===== src/rtl/ctrl_pipe_unit_pkg.sv =====
// Shared types for the ID-stage control pipeline: opcode classes, instruction
// classes, branch funct3 codes, the ID->EX control bundle and controller state.
package ctrl_pipe_unit_pkg;

    typedef logic [6:0] instruction_format_type;

    localparam instruction_format_type OPC_LOAD    = 7'b0000011;
    localparam instruction_format_type OPC_LOAD_FP = 7'b0000111;
    localparam instruction_format_type OPC_LUI     = 7'b0110111;
    localparam instruction_format_type OPC_AUIPC   = 7'b0010111;

    typedef enum logic [2:0] {
        OPT_R = 3'd0,
        OPT_I = 3'd1,
        OPT_S = 3'd2,
        OPT_B = 3'd3,
        OPT_U = 3'd4,
        OPT_J = 3'd5
    } instruction_op_type;

    localparam logic [2:0] BEQ  = 3'b000;
    localparam logic [2:0] BNE  = 3'b001;
    localparam logic [2:0] BLT  = 3'b100;
    localparam logic [2:0] BGE  = 3'b101;
    localparam logic [2:0] BLTU = 3'b110;
    localparam logic [2:0] BGEU = 3'b111;

    typedef struct packed {
        logic       mem_write;
        logic       mem2reg;
        logic       reg_write;
        logic       alu_src;
        logic       auipc;
        logic       is_compressed;
        logic [2:0] load_size;
        logic [2:0] store_size;
        logic [4:0] rd;
    } ctrl_bundle_t;

    typedef enum logic [1:0] {
        RUN    = 2'd0,
        STALL  = 2'd1,
        SQUASH = 2'd2
    } ctrl_state_t;

    // Classes are matched on bits [6:2] so compressed encodings, whose low
    // bits differ, still fall into the same opcode class.
    function automatic logic opc_match(input instruction_format_type opc,
                                       input instruction_format_type cls);
        return opc[6:2] == cls[6:2];
    endfunction

endpackage


===== src/rtl/ctrl_pipe_unit_branch_compare.sv =====
// Combinational branch-condition evaluator: equality, signed and unsigned
// less-than selected by the B-type funct3.
module branch_compare
    import ctrl_pipe_unit_pkg::*;
#(
    parameter int XLEN = 32
) (
    input  logic [2:0]      funct3_i,
    input  logic [XLEN-1:0] op_a_i,
    input  logic [XLEN-1:0] op_b_i,
    output logic            taken_o
);

    logic eq;
    logic lt_s;
    logic lt_u;

    assign eq   = (op_a_i == op_b_i);
    assign lt_s = ($signed(op_a_i) < $signed(op_b_i));
    assign lt_u = ($unsigned(op_a_i) < $unsigned(op_b_i));

    always_comb begin
        taken_o = 1'b0;
        case (funct3_i)
            BEQ:     taken_o = eq;
            BNE:     taken_o = !eq;
            BLT:     taken_o = lt_s;
            BGE:     taken_o = !lt_s;
            BLTU:    taken_o = lt_u;
            BGEU:    taken_o = !lt_u;
            default: taken_o = 1'b0;
        endcase
    end

endmodule


===== src/rtl/ctrl_pipe_unit.sv =====
// ID-stage decode/control with in-ID branch resolution, load-use hazard
// stalling, wrong-path squashing and a registered, back-pressurable ID->EX stage.
module ctrl_pipe_unit
    import ctrl_pipe_unit_pkg::*;
#(
    parameter int XLEN         = 32,
    parameter int FLUSH_CYCLES = 1,
    parameter int CNT_W        = 16
) (
    input  logic                   clk,
    input  logic                   rst_n,
    input  logic                   id_valid,
    input  instruction_format_type opcode,
    input  instruction_op_type     optype,
    input  logic [2:0]             funct3,
    input  logic [4:0]             rd,
    input  logic [4:0]             rs1,
    input  logic [4:0]             rs2,
    input  logic [XLEN-1:0]        rs1_data,
    input  logic [XLEN-1:0]        rs2_data,
    input  logic                   ex_ready,
    output logic                   id_stall,
    output logic                   ex_valid,
    output ctrl_bundle_t           ex_ctrl,
    output logic                   redirect,
    output logic [CNT_W-1:0]       stall_count,
    output logic [CNT_W-1:0]       flush_count
);

    localparam logic [2:0] SQUASH_INIT = 3'(FLUSH_CYCLES);

    // Handshake: the ID instruction is consumed on a rising edge where
    // ex_ready=1 and id_stall=0; ex_ready=0 freezes both ID and the EX register.

    ctrl_state_t      state_q, state_d;
    logic [2:0]       squash_q, squash_d;
    logic             ex_valid_q, ex_valid_d;
    ctrl_bundle_t     ex_ctrl_q, ex_ctrl_d;
    logic             redirect_q, redirect_d;
    logic [CNT_W-1:0] stall_q, stall_d;
    logic [CNT_W-1:0] flush_q, flush_d;
    logic             stall_inc, flush_inc;

    ctrl_bundle_t dec;
    logic         is_load, is_lui, is_auipc;
    logic         use_rs1, use_rs2, hazard;
    logic         br_taken, taken;

    branch_compare #(.XLEN(XLEN)) u_branch_compare (
        .funct3_i (funct3),
        .op_a_i   (rs1_data),
        .op_b_i   (rs2_data),
        .taken_o  (br_taken)
    );

    assign is_load  = opc_match(opcode, OPC_LOAD) || opc_match(opcode, OPC_LOAD_FP);
    assign is_lui   = opc_match(opcode, OPC_LUI);
    assign is_auipc = opc_match(opcode, OPC_AUIPC);

    always_comb begin
        dec = '0;
        if (id_valid) begin
            dec.is_compressed = (opcode[1:0] != 2'b11);
            dec.rd            = rd;
            case (optype)
                OPT_R: dec.reg_write = 1'b1;
                OPT_I: begin
                    dec.reg_write = 1'b1;
                    dec.alu_src   = 1'b1;
                    if (is_load) begin
                        dec.mem2reg   = 1'b1;
                        dec.load_size = funct3;
                    end
                end
                OPT_S: begin
                    dec.alu_src    = 1'b1;
                    dec.mem_write  = 1'b1;
                    dec.store_size = funct3;
                end
                OPT_U: begin
                    dec.reg_write = is_lui || is_auipc;
                    dec.alu_src   = is_lui || is_auipc;
                    dec.auipc     = is_auipc;
                end
                OPT_J:   dec.reg_write = 1'b1;
                default: dec = dec;
            endcase
        end
    end

    assign use_rs1 = (optype == OPT_R) || (optype == OPT_I) || (optype == OPT_S) || (optype == OPT_B);
    assign use_rs2 = (optype == OPT_R) || (optype == OPT_S) || (optype == OPT_B);
    assign hazard  = id_valid && ex_valid_q && ex_ctrl_q.mem2reg && (ex_ctrl_q.rd != 5'd0) &&
                     ((use_rs1 && (rs1 == ex_ctrl_q.rd)) || (use_rs2 && (rs2 == ex_ctrl_q.rd)));
    assign taken   = id_valid && (((optype == OPT_B) && br_taken) || (optype == OPT_J));

    // STALL only marks the bubble cycle; it re-evaluates exactly like RUN.
    always_comb begin
        state_d    = state_q;
        squash_d   = squash_q;
        ex_valid_d = ex_valid_q;
        ex_ctrl_d  = ex_ctrl_q;
        redirect_d = 1'b0;
        stall_inc  = 1'b0;
        flush_inc  = 1'b0;
        id_stall   = 1'b0;
        if (!ex_ready) begin
            id_stall = 1'b1;
        end else if (state_q == SQUASH) begin
            ex_valid_d = 1'b0;
            ex_ctrl_d  = '0;
            if (id_valid) begin
                flush_inc = 1'b1;
                squash_d  = squash_q - 3'd1;
                if (squash_q == 3'd1) state_d = RUN;
            end
        end else if (hazard) begin
            id_stall   = 1'b1;
            ex_valid_d = 1'b0;
            ex_ctrl_d  = '0;
            stall_inc  = 1'b1;
            state_d    = STALL;
        end else begin
            ex_valid_d = id_valid;
            ex_ctrl_d  = dec;
            state_d    = RUN;
            if (taken) begin
                redirect_d = 1'b1;
                if (FLUSH_CYCLES > 0) begin
                    squash_d = SQUASH_INIT;
                    state_d  = SQUASH;
                end
            end
        end
    end

    assign stall_d = (stall_inc && (stall_q != '1)) ? stall_q + CNT_W'(1) : stall_q;
    assign flush_d = (flush_inc && (flush_q != '1)) ? flush_q + CNT_W'(1) : flush_q;

    always_ff @(posedge clk or negedge rst_n) begin
        if (!rst_n) begin
            state_q    <= RUN;
            squash_q   <= 3'd0;
            ex_valid_q <= 1'b0;
            ex_ctrl_q  <= '0;
            redirect_q <= 1'b0;
            stall_q    <= '0;
            flush_q    <= '0;
        end else begin
            state_q    <= state_d;
            squash_q   <= squash_d;
            ex_valid_q <= ex_valid_d;
            ex_ctrl_q  <= ex_ctrl_d;
            redirect_q <= redirect_d;
            stall_q    <= stall_d;
            flush_q    <= flush_d;
        end
    end

    assign ex_valid    = ex_valid_q;
    assign ex_ctrl     = ex_ctrl_q;
    assign redirect    = redirect_q;
    assign stall_count = stall_q;
    assign flush_count = flush_q;

endmodule


===== config.mk =====
export PLATFORM = ihp-sg13g2
export DESIGN_NAME = ctrl_pipe_unit
export DESIGN_NICKNAME = d
export VERILOG_FILES = /design/src/rtl/ctrl_pipe_unit_pkg.sv /design/src/rtl/ctrl_pipe_unit_branch_compare.sv /design/src/rtl/ctrl_pipe_unit.sv
export SDC_FILE = /design/constraint.sdc
export NUM_CORES = 1
export LEC_CHECK = 0
export BUFFER_PORTS_ARGS = -buffer_cell sg13g2_buf_2
export CORE_ASPECT_RATIO = 0.75
export CORE_UTILIZATION = 55
export CTS_CLUSTER_SIZE = 7
export DETAILED_ROUTE_END_ITERATION = 6
export MAX_ROUTING_LAYER = Metal4
export PLACE_DENSITY = 0.87
export SLEW_MARGIN = 15
export SYNTH_ARGS = -nofsm -noshare
export SYNTH_HDL_FRONTEND = slang
export SYNTH_SLANG_ARGS = --single-unit

===== constraint.sdc =====
create_clock -name clk -period 2.8 [get_ports clk]
set_input_delay 0.28 -clock clk [delete_from_list [all_inputs] [get_ports clk]]
set_output_delay 0.28 -clock clk [all_outputs]
set_load 0.02 [all_outputs]

# Word level (Yosys, flattened, before mapping)
# Index checks and enable logic that the tools add are counted.
# word_totals
output_inout_bits	52
wordCells	110
reg_bits	56
# op_classes
mux	35
eq_ne	24
n_lt_le_gt_ge	2
addsub	3
reduce_logical	31
# op_table
op	n
32-bit less-than comparator	2
17-bit two-way mux	3
16-bit by 1-bit adder with 16-bit output, second input constant	2
32-bit == test	1
16-bit inequality test, second input constant	2
3-bit two-way mux	7
3-bit == test, second input constant	6
1-bit two-way mux	17
5-bit == test	2
1-bit logical AND	10
2-bit two-way mux	5
3-bit by 1-bit == test with 1-bit output, second input constant	3
1-bit logical OR	9
3-bit by 2-bit == test with 1-bit output, second input constant	2
3-bit zero test	2
1-bit case mux with 6 select lines	1
5-bit by 1-bit == test with 1-bit output, second input constant	1
5-bit by 3-bit == test with 1-bit output, second input constant	1
5-bit by 4-bit == test with 1-bit output, second input constant	1
5-bit zero test	1
5-bit nonzero test	1
2-bit by 1-bit inequality test with 1-bit output, second input constant	2
2-bit inequality test, second input constant	2
1-bit case mux with 2 select lines	2
8 further kinds	10

# Logic depth before layout (Yosys ltp)
# Gate-level depths: netlist of run 1.
# depth
word_depth	11
ltp_mapped	11
mapped_depth_nobuf	10

# Modules after synthesis
# A second synthesis of run 1 with hierarchy kept.
# unflattened
cells_unflattened	483
area_unflattened_um2	6992.5
# modules_own_cells
mod	area_per_inst_um2	cells_per_inst	instances	seq_area_each_um2
ctrl_pipe_unit	4897.0	261	1	2743.4
branch_compare	2095.5	222	1	0.0

# Worst setup path before layout of run 1
# Ideal clock, no wire load.
# synth_timing
path_kind	flip-flop to flip-flop
from	register ex_ctrl_q, in the netlist ex_ctrl[3]
to	register stall_q[9] (netlist: stall_count[9])
t_arrival_ps	1468
path_buffers	1
setup_slack_ps	1207
path_stages_with_launch	12
synth_period_minus_slack_ps	1593
cell_sequence	dfrbpq_1 > xnor2_1 > nand3_1 > nor3_1 > o21ai_1 > nor3_2 > nand2_2 > inv_2 > and4_1 > buf_4 > nand4_1 > xnor2_1
# synth_via
elab_chain_len	8
elab_cells_between_ends	12
cone_classes	eq/ne (2); mux (3); reduce/logical (7)
# synth_lines
item	line_no	rtl
start, declared	ctrl_pipe_unit.sv:38	ctrl_bundle_t ex_ctrl_q, ex_ctrl_d;
start signal, assigned	ctrl_pipe_unit.sv:153	ex_ctrl_q <= ex_ctrl_d;
5-bit == test	ctrl_pipe_unit.sv:94	((use_rs1 && (rs1 == ex_ctrl_q.rd)) || (use_rs2 && (rs2 == ex_ctrl_q.rd)));
1-bit logical AND	ctrl_pipe_unit.sv:94	
1-bit logical OR	ctrl_pipe_unit.sv:94	
1-bit logical AND *	ctrl_pipe_unit.sv:93	assign hazard = id_valid && ex_valid_q && ex_ctrl_q.mem2reg && (ex_ctrl_q.rd != 5'd0) &&
1-bit two-way mux *	ctrl_pipe_unit.sv:117	end else if (hazard) begin
1-bit two-way mux *	ctrl_pipe_unit.sv:109	end else if (state_q == SQUASH) begin
1-bit two-way mux *	ctrl_pipe_unit.sv:107	if (!ex_ready) begin
1-bit logical AND *	ctrl_pipe_unit.sv:137	assign stall_d = (stall_inc && (stall_q != '1)) ? stall_q + CNT_W'(1) : stall_q;
end signal, assigned	ctrl_pipe_unit.sv:155	stall_q <= stall_d;
end, declared	ctrl_pipe_unit.sv:40	logic [CNT_W-1:0] stall_q, stall_d;
# Every way passes the cells marked *; elsewhere a longest branch is shown, timed or not.
# A chain may end at the register's enable or synchronous reset.

# Worst setup path in the final report of run 1
# layout_timing
from	register ex_ctrl_q, in the netlist ex_ctrl[2]
to	register stall_q[9] (netlist: stall_count[9])
# The elaborated chain is that of the path after synthesis.

==> results of run 1 <==
[cells in the mapped netlist, drive strengths merged]
library cell and number:
a21o 9, a21oi 17, a221oi 8, a22oi 18, and2 8, and3 7
and4 5, buf 6, dfrbpq 56, inv 48, mux2 2, nand2 22
nand2b 23, nand3 20, nand3b 5, nand4 20, nor2 28, nor2b 31
nor3 13, nor4 15, o21ai 35, or2 2, or3 3, or4 3
xnor2 42, xor2 14
[flip-flops by register name, summed over array words and instances (netlist names)]
name	cells
ex_ctrl	17
ex_valid	1
flush_count	16
redirect	1
squash_q	3
stall_count	16
state_q	2
[stage by stage]
step / utilization [%] / hold WS [ns] / setup slack [ns] / instances / area, um^2
final: 68.57 / 0.2203 / 0.9257 / 622 / 8305
after global routing: 68.57 / 0.2049 / 0.8056 / 622 / 8305
after CTS: 68.57 / 0.2089 / 0.9704 / 622 / 8305
after detailed placement: 67.49 / 0.2880 / 0.8818 / 613 / 8174
after global placement: 67.49 / 0.2793 / 0.9891 / 613 / 8174
after floorplan: - / 0.2817 / 1.207 / 460 / 6811
[worst max path at each step]
stage	from	to	slack, ns	depth (start not counted)
finish	ex_ctrl[2]	stall_count[9]	0.93	10
global route	ex_ctrl[2]	stall_count[9]	0.81	10
CTS	ex_ctrl[2]	stall_count[9]	0.97	10
detailed placement	rs2_data[29]	state_q[1]	0.88	11
global placement	rs1_data[12]	state_q[1]	0.99	11
floorplan	ex_ctrl[3]	stall_count[9]	1.21	11
[logic make-up (layout without fill, tap and decap cells)]
kind of cell | Yosys count | after routing | share of synthesized area, %
simple gates | 205 | 205 | 29.25
compound gates | 87 | 87 | 13.26
xor+xnor | 56 | 56 | 11.94
flops | 56 | 56 | 40.28
buf+inv | 54 | 216 | 4.742
mux | 2 | 2 | 0.5328
[power by group]
part / internal [mW] / switching, mW
Sequential: 1.18 / 0.0510
Clock: 0.119 / 0.161
Combinational: 0.167 / 0.201
Total: 1.47 / 0.413
[final cells by class]
class	instances	area, um^2
repair buffers	159	1422
fillers	599	3807
multi-input cells	350	3745
flip-flops and latches	56	2743
inverters	48	263.1
clock buffers	9	130.6
[layer usage]
layer   up-vias  global-route usage (%)  part of all wire (%)
Metal4        0                       0                   1.3
Metal3       65                   15.16                    44
Metal2     1750                   24.64                    54
Metal1     1974                       -                     -
Metal5        -                       -                     0
[worst register-to-register path, stage delays in order (launching register included)]
cell	delay (ns)
dfrbpq_1	0.25
xnor2_1	0.13
nand3_1	0.11
nor3_1	0.14
o21ai_1	0.15
nor3_2	0.19
nand2_2	0.11
inv_2	0.07
and4_1	0.28
nand4_1	0.18
xnor2_1	0.14
==> run_results.csv, run 1 <==
group,metric,value,unit
status,status,"complete, no violations",
final_layout,area_growth,21.92,%
cts,cts_setup_buffers,0,
floorplan,die_w,163.5,um
sta,drv_fanout,0,
sta,worst_pin_slew,0.2546,ns
drt,wl_metal2,8566,um
worst_setup_path,slowest_delay,0.28,ns
drt,wirelength,15800,um
hold_path,hold_depth,3,
pwr,power.density,226.4,mW/mm^2
floorplan,io_pins,148,
yosys,ys_types,38,
worst_setup_path,path_common_cell,"xnor2_1",
floorplan,die_area,0.02148,mm^2
yosys,netlist_instances,460,
pwr,p_leak,284.4,nW
drt,wl_metal3,7028,um
sta,fmax,533.5,MHz
placement,dp_hpwl,13540,um
yosys,synth_area_leaders,"dfrbpq_1 (40%), xnor2_1 (9.0%), o21ai_1 (4.7%)",
drt,wire_per_inst,25.41,um
worst_setup_path,worstSetupEndpointType,"flip-flop",
grt,overflow,0,
yosys,avgSynthCellArea,14.81,um^2
final_layout,layout_common_cells,"buf_2 (148), dfrbpq_1 (56), inv_1 (47)",
yosys,ys_warn_count,1,
placement,routabilityCongestion,0.6675,
placement,portBuffers,147,
sta,tns,0,ns
worst_setup_path,rr_worst_depth,10,
hold_path,min_from,"rd[4]",
sta,maxSlewViolCount,0,
drt,drt_iter0_drc,196,
yosys,ys_seq_area_share,40.28,%
sta,clock_skew,0.005356,ns
cts,cts_resized,0,
sta,setup_viol,0,
floorplan,core_area,0.01211,mm^2
worst_setup_path,cp_max_fo,7,
worst_setup_path,critical_path_buf_inv_count,1,
floorplan,num_rows,25,
floorplan,start_util,56.24,%
grt,antenna_found_initial,0,
cts,cts_buffers,9,
cts,clock_path_buffers,2,
pwr,vdd_drop_max,2.951,mV
pwr,p_total,1.880,mW
floorplan,tap_cells,0,
final_layout,antenna_cells,0,
grt,grt_pass1_vias,3821,
worst_setup_path,critical-path-top-delay-family,"simple AND/OR/NAND/NOR gates",
cts,ctsHtreeMaxLevel,3,
sta,rsz0062_at_grt,"no",
cts,clk_pin_slew,0.05,ns
hold_path,whs_endpoint,"ex_ctrl[4]",
worst_setup_path,crit_type,"reg2reg",
grt,grt_max_degree,9,
sta,finalCritPeriodShare,66.94,%
drt,postRouteAntennaNets,0,
worst_setup_path,cp_cell_sequence,"xnor2_1, nand3_1, nor3_1, o21ai_1, nor3_2, nand2_2, inv_2, and4_1, nand4_1, xnor2_1",
worst_setup_path,reg2reg_slack,0.93,ns
yosys,synth_top_area_share,40.28,%
grt,grt_pass1_wl,24310,um
final_layout,layout.nets,720,
hold_path,hp-class,"in2reg",
cts,cts_tree,"built",
run,max-cap-violations,0,
drt,drt_pass1_iterations,4,
yosys,synth_top_cell_by_area,"dfrbpq_1",
yosys,syn_nets,556,
cts,clock-sinks,56,
drt,viasPerCell,6.092,
final_layout,drive_above_1_share,27.65,%
worst_setup_path,timing.rr.end,"stall_count[9]",
grt,grt_use_total,13.43,%
worst_setup_path,critPathRequiredTime,2.91,ns
worst_setup_path,worstPathArrival,1.98,ns
sta,fin_crit,1.874,ns
sta,hold_viol_final,0,
drt,vias,3789,
drt,drc_errors,0,
yosys,ys_ff_latch,56,
floorplan,die_h,131.4,um
worst_setup_path,cp-start-kind,"flip-flop",
sta,maxSlewHeadroom,89.85,%
drt,wl_metal4,208,um
cts,insertion_delay,0.23,ns
worst_setup_path,r2r-start,"ex_ctrl[2]",
final_layout,layout_commonest_cell,"buf_2",
yosys,netlist_area,0.006811,mm^2
worst_setup_path,slowest_stage,"and4_1",
cts,holdBufCountCts,0,
cts,cts_root_buffer,"buf_4",
(Power assumes the default switching activity.)
==> run 2: changes to the inputs <==
--- a/config.mk
+++ b/config.mk
@@ -5,13 +5,14 @@
 export SDC_FILE = /design/constraint.sdc
 export NUM_CORES = 1
 export LEC_CHECK = 0
+export ABC_AREA = 1
 export BUFFER_PORTS_ARGS = -buffer_cell sg13g2_buf_2
 export CORE_ASPECT_RATIO = 0.75
-export CORE_UTILIZATION = 55
+export CORE_UTILIZATION = 52
 export CTS_CLUSTER_SIZE = 7
 export DETAILED_ROUTE_END_ITERATION = 6
 export MAX_ROUTING_LAYER = Metal4
-export PLACE_DENSITY = 0.87
+export PLACE_DENSITY = 0.84
 export SLEW_MARGIN = 15
 export SYNTH_ARGS = -nofsm -noshare
 export SYNTH_HDL_FRONTEND = slang
==> constraint.sdc (replaced) <==
create_clock -name clk -period 1.8 [get_ports clk]
set_input_delay 0.18 -clock clk [delete_from_list [all_inputs] [get_ports clk]]
set_output_delay 0.18 -clock clk [all_outputs]
set_load 0.02 [all_outputs]
==> run_results.csv, run 2 <==
group,metric,value,unit
floorplan,die_h,133.1,um
floorplan,io_pins,148,
yosys,ys_warn_count,1,
worst_setup_path,rr_worst_depth,17,
grt,grt_pass1_vias,4093,
yosys,ys_seq_area_share,41.12,%
drt,wl_metal2,9218,um
yosys,netlist_instances,510,
yosys,avgSynthCellArea,13.08,um^2
drt,drt_iter0_drc,266,
placement,portBuffers,147,
status,violations,"setup timing",
cts,cts_buffers,9,
hold_path,hold_depth,3,
final_layout,layout.nets,830,
yosys,synth_area_leaders,"dfrbpq_1 (41%), nand2_1 (9.2%), inv_1 (6.2%)",
grt,grt_max_degree,9,
sta,hold_viol_final,0,
yosys,synth_top_cell_by_area,"dfrbpq_1",
final_layout,final_area,0.008774,mm^2
pwr,vdd_drop_max,5.325,mV
floorplan,start_util,54.27,%
final_layout,layout_common_cells,"buf_2 (150), nand2_1 (79), inv_1 (76)",
worst_setup_path,timing.rr.end,"stall_count[11]",
sta,rsz0062_at_grt,"yes",
worst_setup_path,path_common_cell,"nand2_2",
sta,maxSlewViolCount,0,
yosys,syn_nets,606,
worst_setup_path,r2r-start,"ex_ctrl[2]",
sta,finalCritPeriodShare,105.7,%
hold_path,whs_endpoint,"ex_ctrl[3]",
drt,postRouteAntennaNets,0,
final_layout,drive_above_1_share,28.69,%
grt,grt_pass1_wl,25520,um
sta,worst_pin_slew,0.2849,ns
hold_path,min_from,"rd[3]",
cts,ctsHtreeMaxLevel,3,
status,status,"finished with violations",
worst_setup_path,cp_cell_sequence,"xor2_1, nor3_2, nand4_1, o21ai_1, nand2_2, nor2_2, nand2_2, nor3_2, nand3_1, nand2b_2, nor2b_2, nand2_2, nor2_2, nand2_2, nor3_2, nand2_2, xnor2_1",
cts,cts_root_buffer,"buf_4",
worst_setup_path,worstPathArrival,2.02,ns
grt,grt_use_total,13.90,%
worst_setup_path,crit_type,"reg2reg",
floorplan,num_rows,25,
final_layout,fill_cells,598,
worst_setup_path,worstSetupEndpointType,"flip-flop",
sta,setup_viol,3,
placement,dp_hpwl,13850,um
sta,clock_skew,0.007378,ns
yosys,synthTopCellsByCount,"nand2_1 (85), inv_1 (76), dfrbpq_1 (56)",
cts,clock-sinks,56,
worst_setup_path,slowest_stage,"dfrbpq_2",
placement,place_area,0.008266,mm^2
worst_setup_path,cp_max_fo,3,
floorplan,die_area,0.02207,mm^2
worst_setup_path,critPathRequiredTime,1.91,ns
run,max-cap-violations,0,
yosys,synth_top_area_share,41.12,%
floorplan,tap_cells,0,
placement,dp.cells,695,
cts,cts_tree,"built",
worst_setup_path,reg2reg_slack,-0.10,ns
floorplan,die_w,165.8,um
pwr,power.density,311.5,mW/mm^2
sta,fin_crit,1.903,ns
worst_setup_path,slowest_delay,0.20,ns
placement,routabilityCongestion,0.7195,
floorplan,core_area,0.01229,mm^2
worst_setup_path,cp-start-kind,"flip-flop",
yosys,netlist_area,0.006672,mm^2
grt,antenna_found_initial,0,
cts,insertion_delay,0.23,ns
sta,holdWs,0.1090,ns
grt,overflow,0,
drt,wire_per_inst,22.81,um
drt,wirelength,16860,um
final_layout,antenna_cells,0,
sta,drv_fanout,0,
pwr,p_leak,273.1,nW
final_layout,largest_register_ff_count,17,
drt,wl_metal4,655,um
yosys,synth-main-ff-cell,"dfrbpq_1",
yosys,ys_ff_latch,56,
sta,fmax,525.4,MHz
drt,wl_metal3,6984,um
sta,maxSlewHeadroom,88.64,%
cts,clk_pin_slew,0.06,ns
yosys,ys_types,29,
drt,vias,4070,
cts,holdBufCountCts,0,
hold_path,hp-class,"in2reg",
drt,viasPerCell,5.507,
drt,drt_pass1_iterations,4,
final_layout,final_cells,739,
sta,fin_ws,-0.1035,ns
final_layout,layout_commonest_cell,"buf_2",
drt,drc_errors,0,
final_layout,area_growth,31.52,%
cts,clock_path_buffers,2,
yosys,yosysMostFrequentCell,"nand2_1",
[run 2: cell type report]
type,count,area (um^2),area share [%]
repair buffers,217,1871,21.32
clock buffers,16,181.4,2.068
multi-input cells,368,3507,39.97
inverters,82,457.2,5.211
flip-flops and latches,56,2758,31.43
[run 2: metrics by stage]
step	setup slack, ns	TNS [ns]	power (mW)	utilization (%)
after floorplan	-0.02459	-0.02459	2.018	-
after global placement	0.02402	0	2.202	67.25
after detailed placement	-0.1245	-1.374	2.222	67.25
final	-0.1035	-0.2567	2.733	71.38
after CTS	-0.01673	-0.01673	2.704	69.61
after global routing	-0.2556	-1.091	2.832	71.38
[run 2: worst max-delay path: cells and delay by family (launching register included)]
| kind | cells | cell delay (ns) |
|---|---|---|
| and+or+nand+nor | 14 | 1.30 |
| DFF | 1 | 0.20 |
| xor gates and xnor gates | 2 | 0.21 |
| AOI/OAI and AO/OA | 1 | 0.08 |
[run 2: worst max path at each step]
stage,start,endpoint,cells after the start
6_report,ex_ctrl[2],stall_count[11],17
5_1_grt,ex_ctrl[3],stall_count[11],17
4_1_cts,ex_ctrl[2],stall_count[11],17
3_5_place_dp,rs1_data[30],squash_q[2],24
3_3_place_gp,rs1_data[30],squash_q[2],24
2_1_floorplan,ex_ctrl[2],stall_count[11],16
[run 2: report_power, final]
part,internal (mW),switching (mW),total [mW]
Combinational,0.207,0.253,0.460
Sequential,1.74,0.0338,1.78
Clock,0.228,0.268,0.496
[run 2: kinds of logic after synthesis]
family	share of synthesized area [%]
AO/OA/AOI/OAI	10.55
XOR/XNOR	7.615
buffers and inverters	7.642
flip-flops	41.12
AND/OR/NAND/NOR	33.07
[run 2: what timing repair did]
action                     CTS  global route
setup buffers               12            20
gates cloned                 0             0
setup endpoints to repair   16            29
resized for setup            4            25
pin swaps                    1            11
[run 2: per-layer routing]
metal | part of all wire (%) | GRT usage [%] | up-vias
Metal1 | - | - | 2133
Metal2 | 55 | 26.03 | 1822
Metal3 | 41 | 14.99 | 115
Metal4 | 3.9 | 0.2958 | 0
Metal5 | 0 | - | -
==> run 3: changes to the inputs <==
--- a/config.mk
+++ b/config.mk
@@ -13,6 +13,7 @@
 export DETAILED_ROUTE_END_ITERATION = 6
 export MAX_ROUTING_LAYER = Metal4
 export PLACE_DENSITY = 0.84
+export SKIP_CTS_REPAIR_TIMING = 1
 export SLEW_MARGIN = 15
 export SYNTH_ARGS = -nofsm -noshare
 export SYNTH_HDL_FRONTEND = slang
==> run_results.csv, run 3 (synthesis gave the netlist of run 2 again) <==
group,metric,value,unit
sta,hold_viol_final,0,
sta,tns,-0.1391,ns
grt,grt_pass1_vias,4038,
grt,grt_max_degree,9,
final_layout,antenna_cells,0,
sta,drv_fanout,0,
worst_setup_path,critPathRequiredTime,1.91,ns
drt,drt_pass1_iterations,4,
grt,overflow,0,
grt,antenna_found_initial,0,
floorplan,tap_cells,0,
sta,finalCritPeriodShare,103.9,%
final_layout,seq_area,0.002758,mm^2
sta,rsz0062_at_grt,"yes",
placement,dp_hpwl,13850,um
worst_setup_path,reg2reg_slack,-0.07,ns
worst_setup_path,worstSetupEndpointType,"flip-flop",
cts,cts_tree,"built",
cts,ctsHtreeMaxLevel,3,
floorplan,num_rows,25,
sta,worst_pin_slew,0.2996,ns
sta,maxSlewViolCount,0,
final_layout,largest_register_ff_count,17,
cts,clk_pin_slew,0.05,ns
floorplan,core_area,0.01229,mm^2
final_layout,area_growth,30.49,%
drt,postRouteAntennaNets,0,
drt,vias,4029,
final_layout,layout.nets,824,
sta,fin_ws,-0.06961,ns
cts,cts_buffers,9,
placement,portBuffers,147,
cts,insertion_delay,0.24,ns
pwr,power.density,313.8,mW/mm^2
worst_setup_path,cp-start-kind,"flip-flop",
floorplan,start_util,54.27,%
status,status,"finished with violations",
floorplan,die_h,133.1,um
worst_setup_path,cp_cell_sequence,"xor2_1, nor3_2, nand4_1, o21ai_1, nand2_2, nor2_2, nand2_2, nor3_2, nand3_1, nand2b_2, nor2b_2, nand2_2, nor2_2, nand2_2, nor3_2, nand2_2, xnor2_1",
final_layout,layout_common_cells,"buf_2 (149), nand2_1 (79), inv_1 (76)",
worst_setup_path,worstPathArrival,1.98,ns
hold_path,hp-class,"in2reg",
pwr,vdd_drop_max,3.923,mV
final_layout,drive_above_1_share,28.10,%
sta,fmax,534.9,MHz
floorplan,io_pins,148,
worst_setup_path,path_common_cell,"nand2_2",
worst_setup_path,critical-path-top-delay-family,"simple AND/OR/NAND/NOR gates",
run,max-cap-violations,0,
final_layout,multi_input_area,0.003484,mm^2
cts,cts_root_buffer,"buf_4",
pwr,p_leak,275.5,nW
sta,clock_skew,0.007333,ns
drt,drc_errors,0,
worst_setup_path,cp_max_fo,3,
grt,grt_use_total,13.67,%
floorplan,die_w,165.8,um
final_layout,layout_commonest_cell,"buf_2",
drt,viasPerCell,5.497,
sta,holdWs,0.1065,ns
cts,clock-sinks,56,
floorplan,die_area,0.02207,mm^2
worst_setup_path,crit_type,"reg2reg",
worst_setup_path,critical_path_buf_inv_count,0,
sta,maxSlewHeadroom,88.05,%
worst_setup_path,slowest_delay,0.20,ns
drt,wire_per_inst,22.93,um
grt,grt_pass1_wl,25060,um
status,violations,"setup timing",
pwr,p_total,2.732,mW
cts,clock_path_buffers,2,
final_layout,fill_cells,611,
final_layout,final_area,0.008705,mm^2
sta,fin_crit,1.870,ns
worst_setup_path,slowest_stage,"dfrbpq_2",
drt,drt_iter0_drc,282,
placement,routabilityCongestion,0.7195,
sta,setup_viol,3,
placement,place_area,0.008266,mm^2
drt,wirelength,16810,um
-- run 3: changes by cell type in the layout (fill, tap and decap cells not counted) --
cell      previous run  this run
buf_2              150       149
nand2b_2             2         1
a21oi_2              5         3
nor2b_1             13        14
buf_1               72        67
nand2b_1            23        24
nor2b_2              8         7
a21oi_1             21        23
nor2_1              47        48
nor2_2               5         4
-- run 3: worst paths after layout --
path                                 from               to  cells past startpoint
setup reg to reg               ex_ctrl[2]  stall_count[11]                     17
max in group asynchronous           rst_n       ex_ctrl[6]                      3
setup / recovery               ex_ctrl[2]  stall_count[11]                     17
hold reg to reg            flush_count[8]   flush_count[8]                      1
hold / removal                      rd[3]       ex_ctrl[3]                      3
min in group asynchronous           rst_n   flush_count[8]                      1
-- run 3: per-stage QoR --
| stage | std cells | setup WS (ns) | util, % |
|---|---|---|---|
| after floorplan | 510 | -0.02459 | - |
| after global placement | 695 | 0.02402 | 67.25 |
| after detailed placement | 695 | -0.1245 | 67.25 |
| after CTS | 711 | -0.1336 | 68.72 |
| after global routing | 733 | -0.2057 | 70.82 |
| final | 733 | -0.06961 | 70.82 |
-- run 3: routing by layer --
metal	track usage [%]	wire length [um]	share of wire, %	vias up
Metal2	25.67	9304	55	1787
Metal4	0.1902	605	3.6	0
Metal3	14.74	6899	41	125
Metal1	-	-	-	2117
Metal5	-	0	0	-
-- run 3: worst min-delay path: cells and delay by family --
kind | cells | cell delay, ns
AND/OR/NAND/NOR | 1 | 0.04
AO/OA/AOI/OAI | 1 | 0.04
buffers and inverters | 1 | 0.06
-- run 3: power breakdown --
group,internal [mW],switching (mW)
Combinational,0.204,0.252
Sequential,1.74,0.0339
Clock,0.228,0.271
Total,2.18,0.556
-- run 3: cell type report --
class,instances,share of cell area (%)
multi-input combinational,368,40.02
sequential,56,31.68
timing repair buffer,211,20.97
inverter,82,5.252
clock buffer,16,2.084
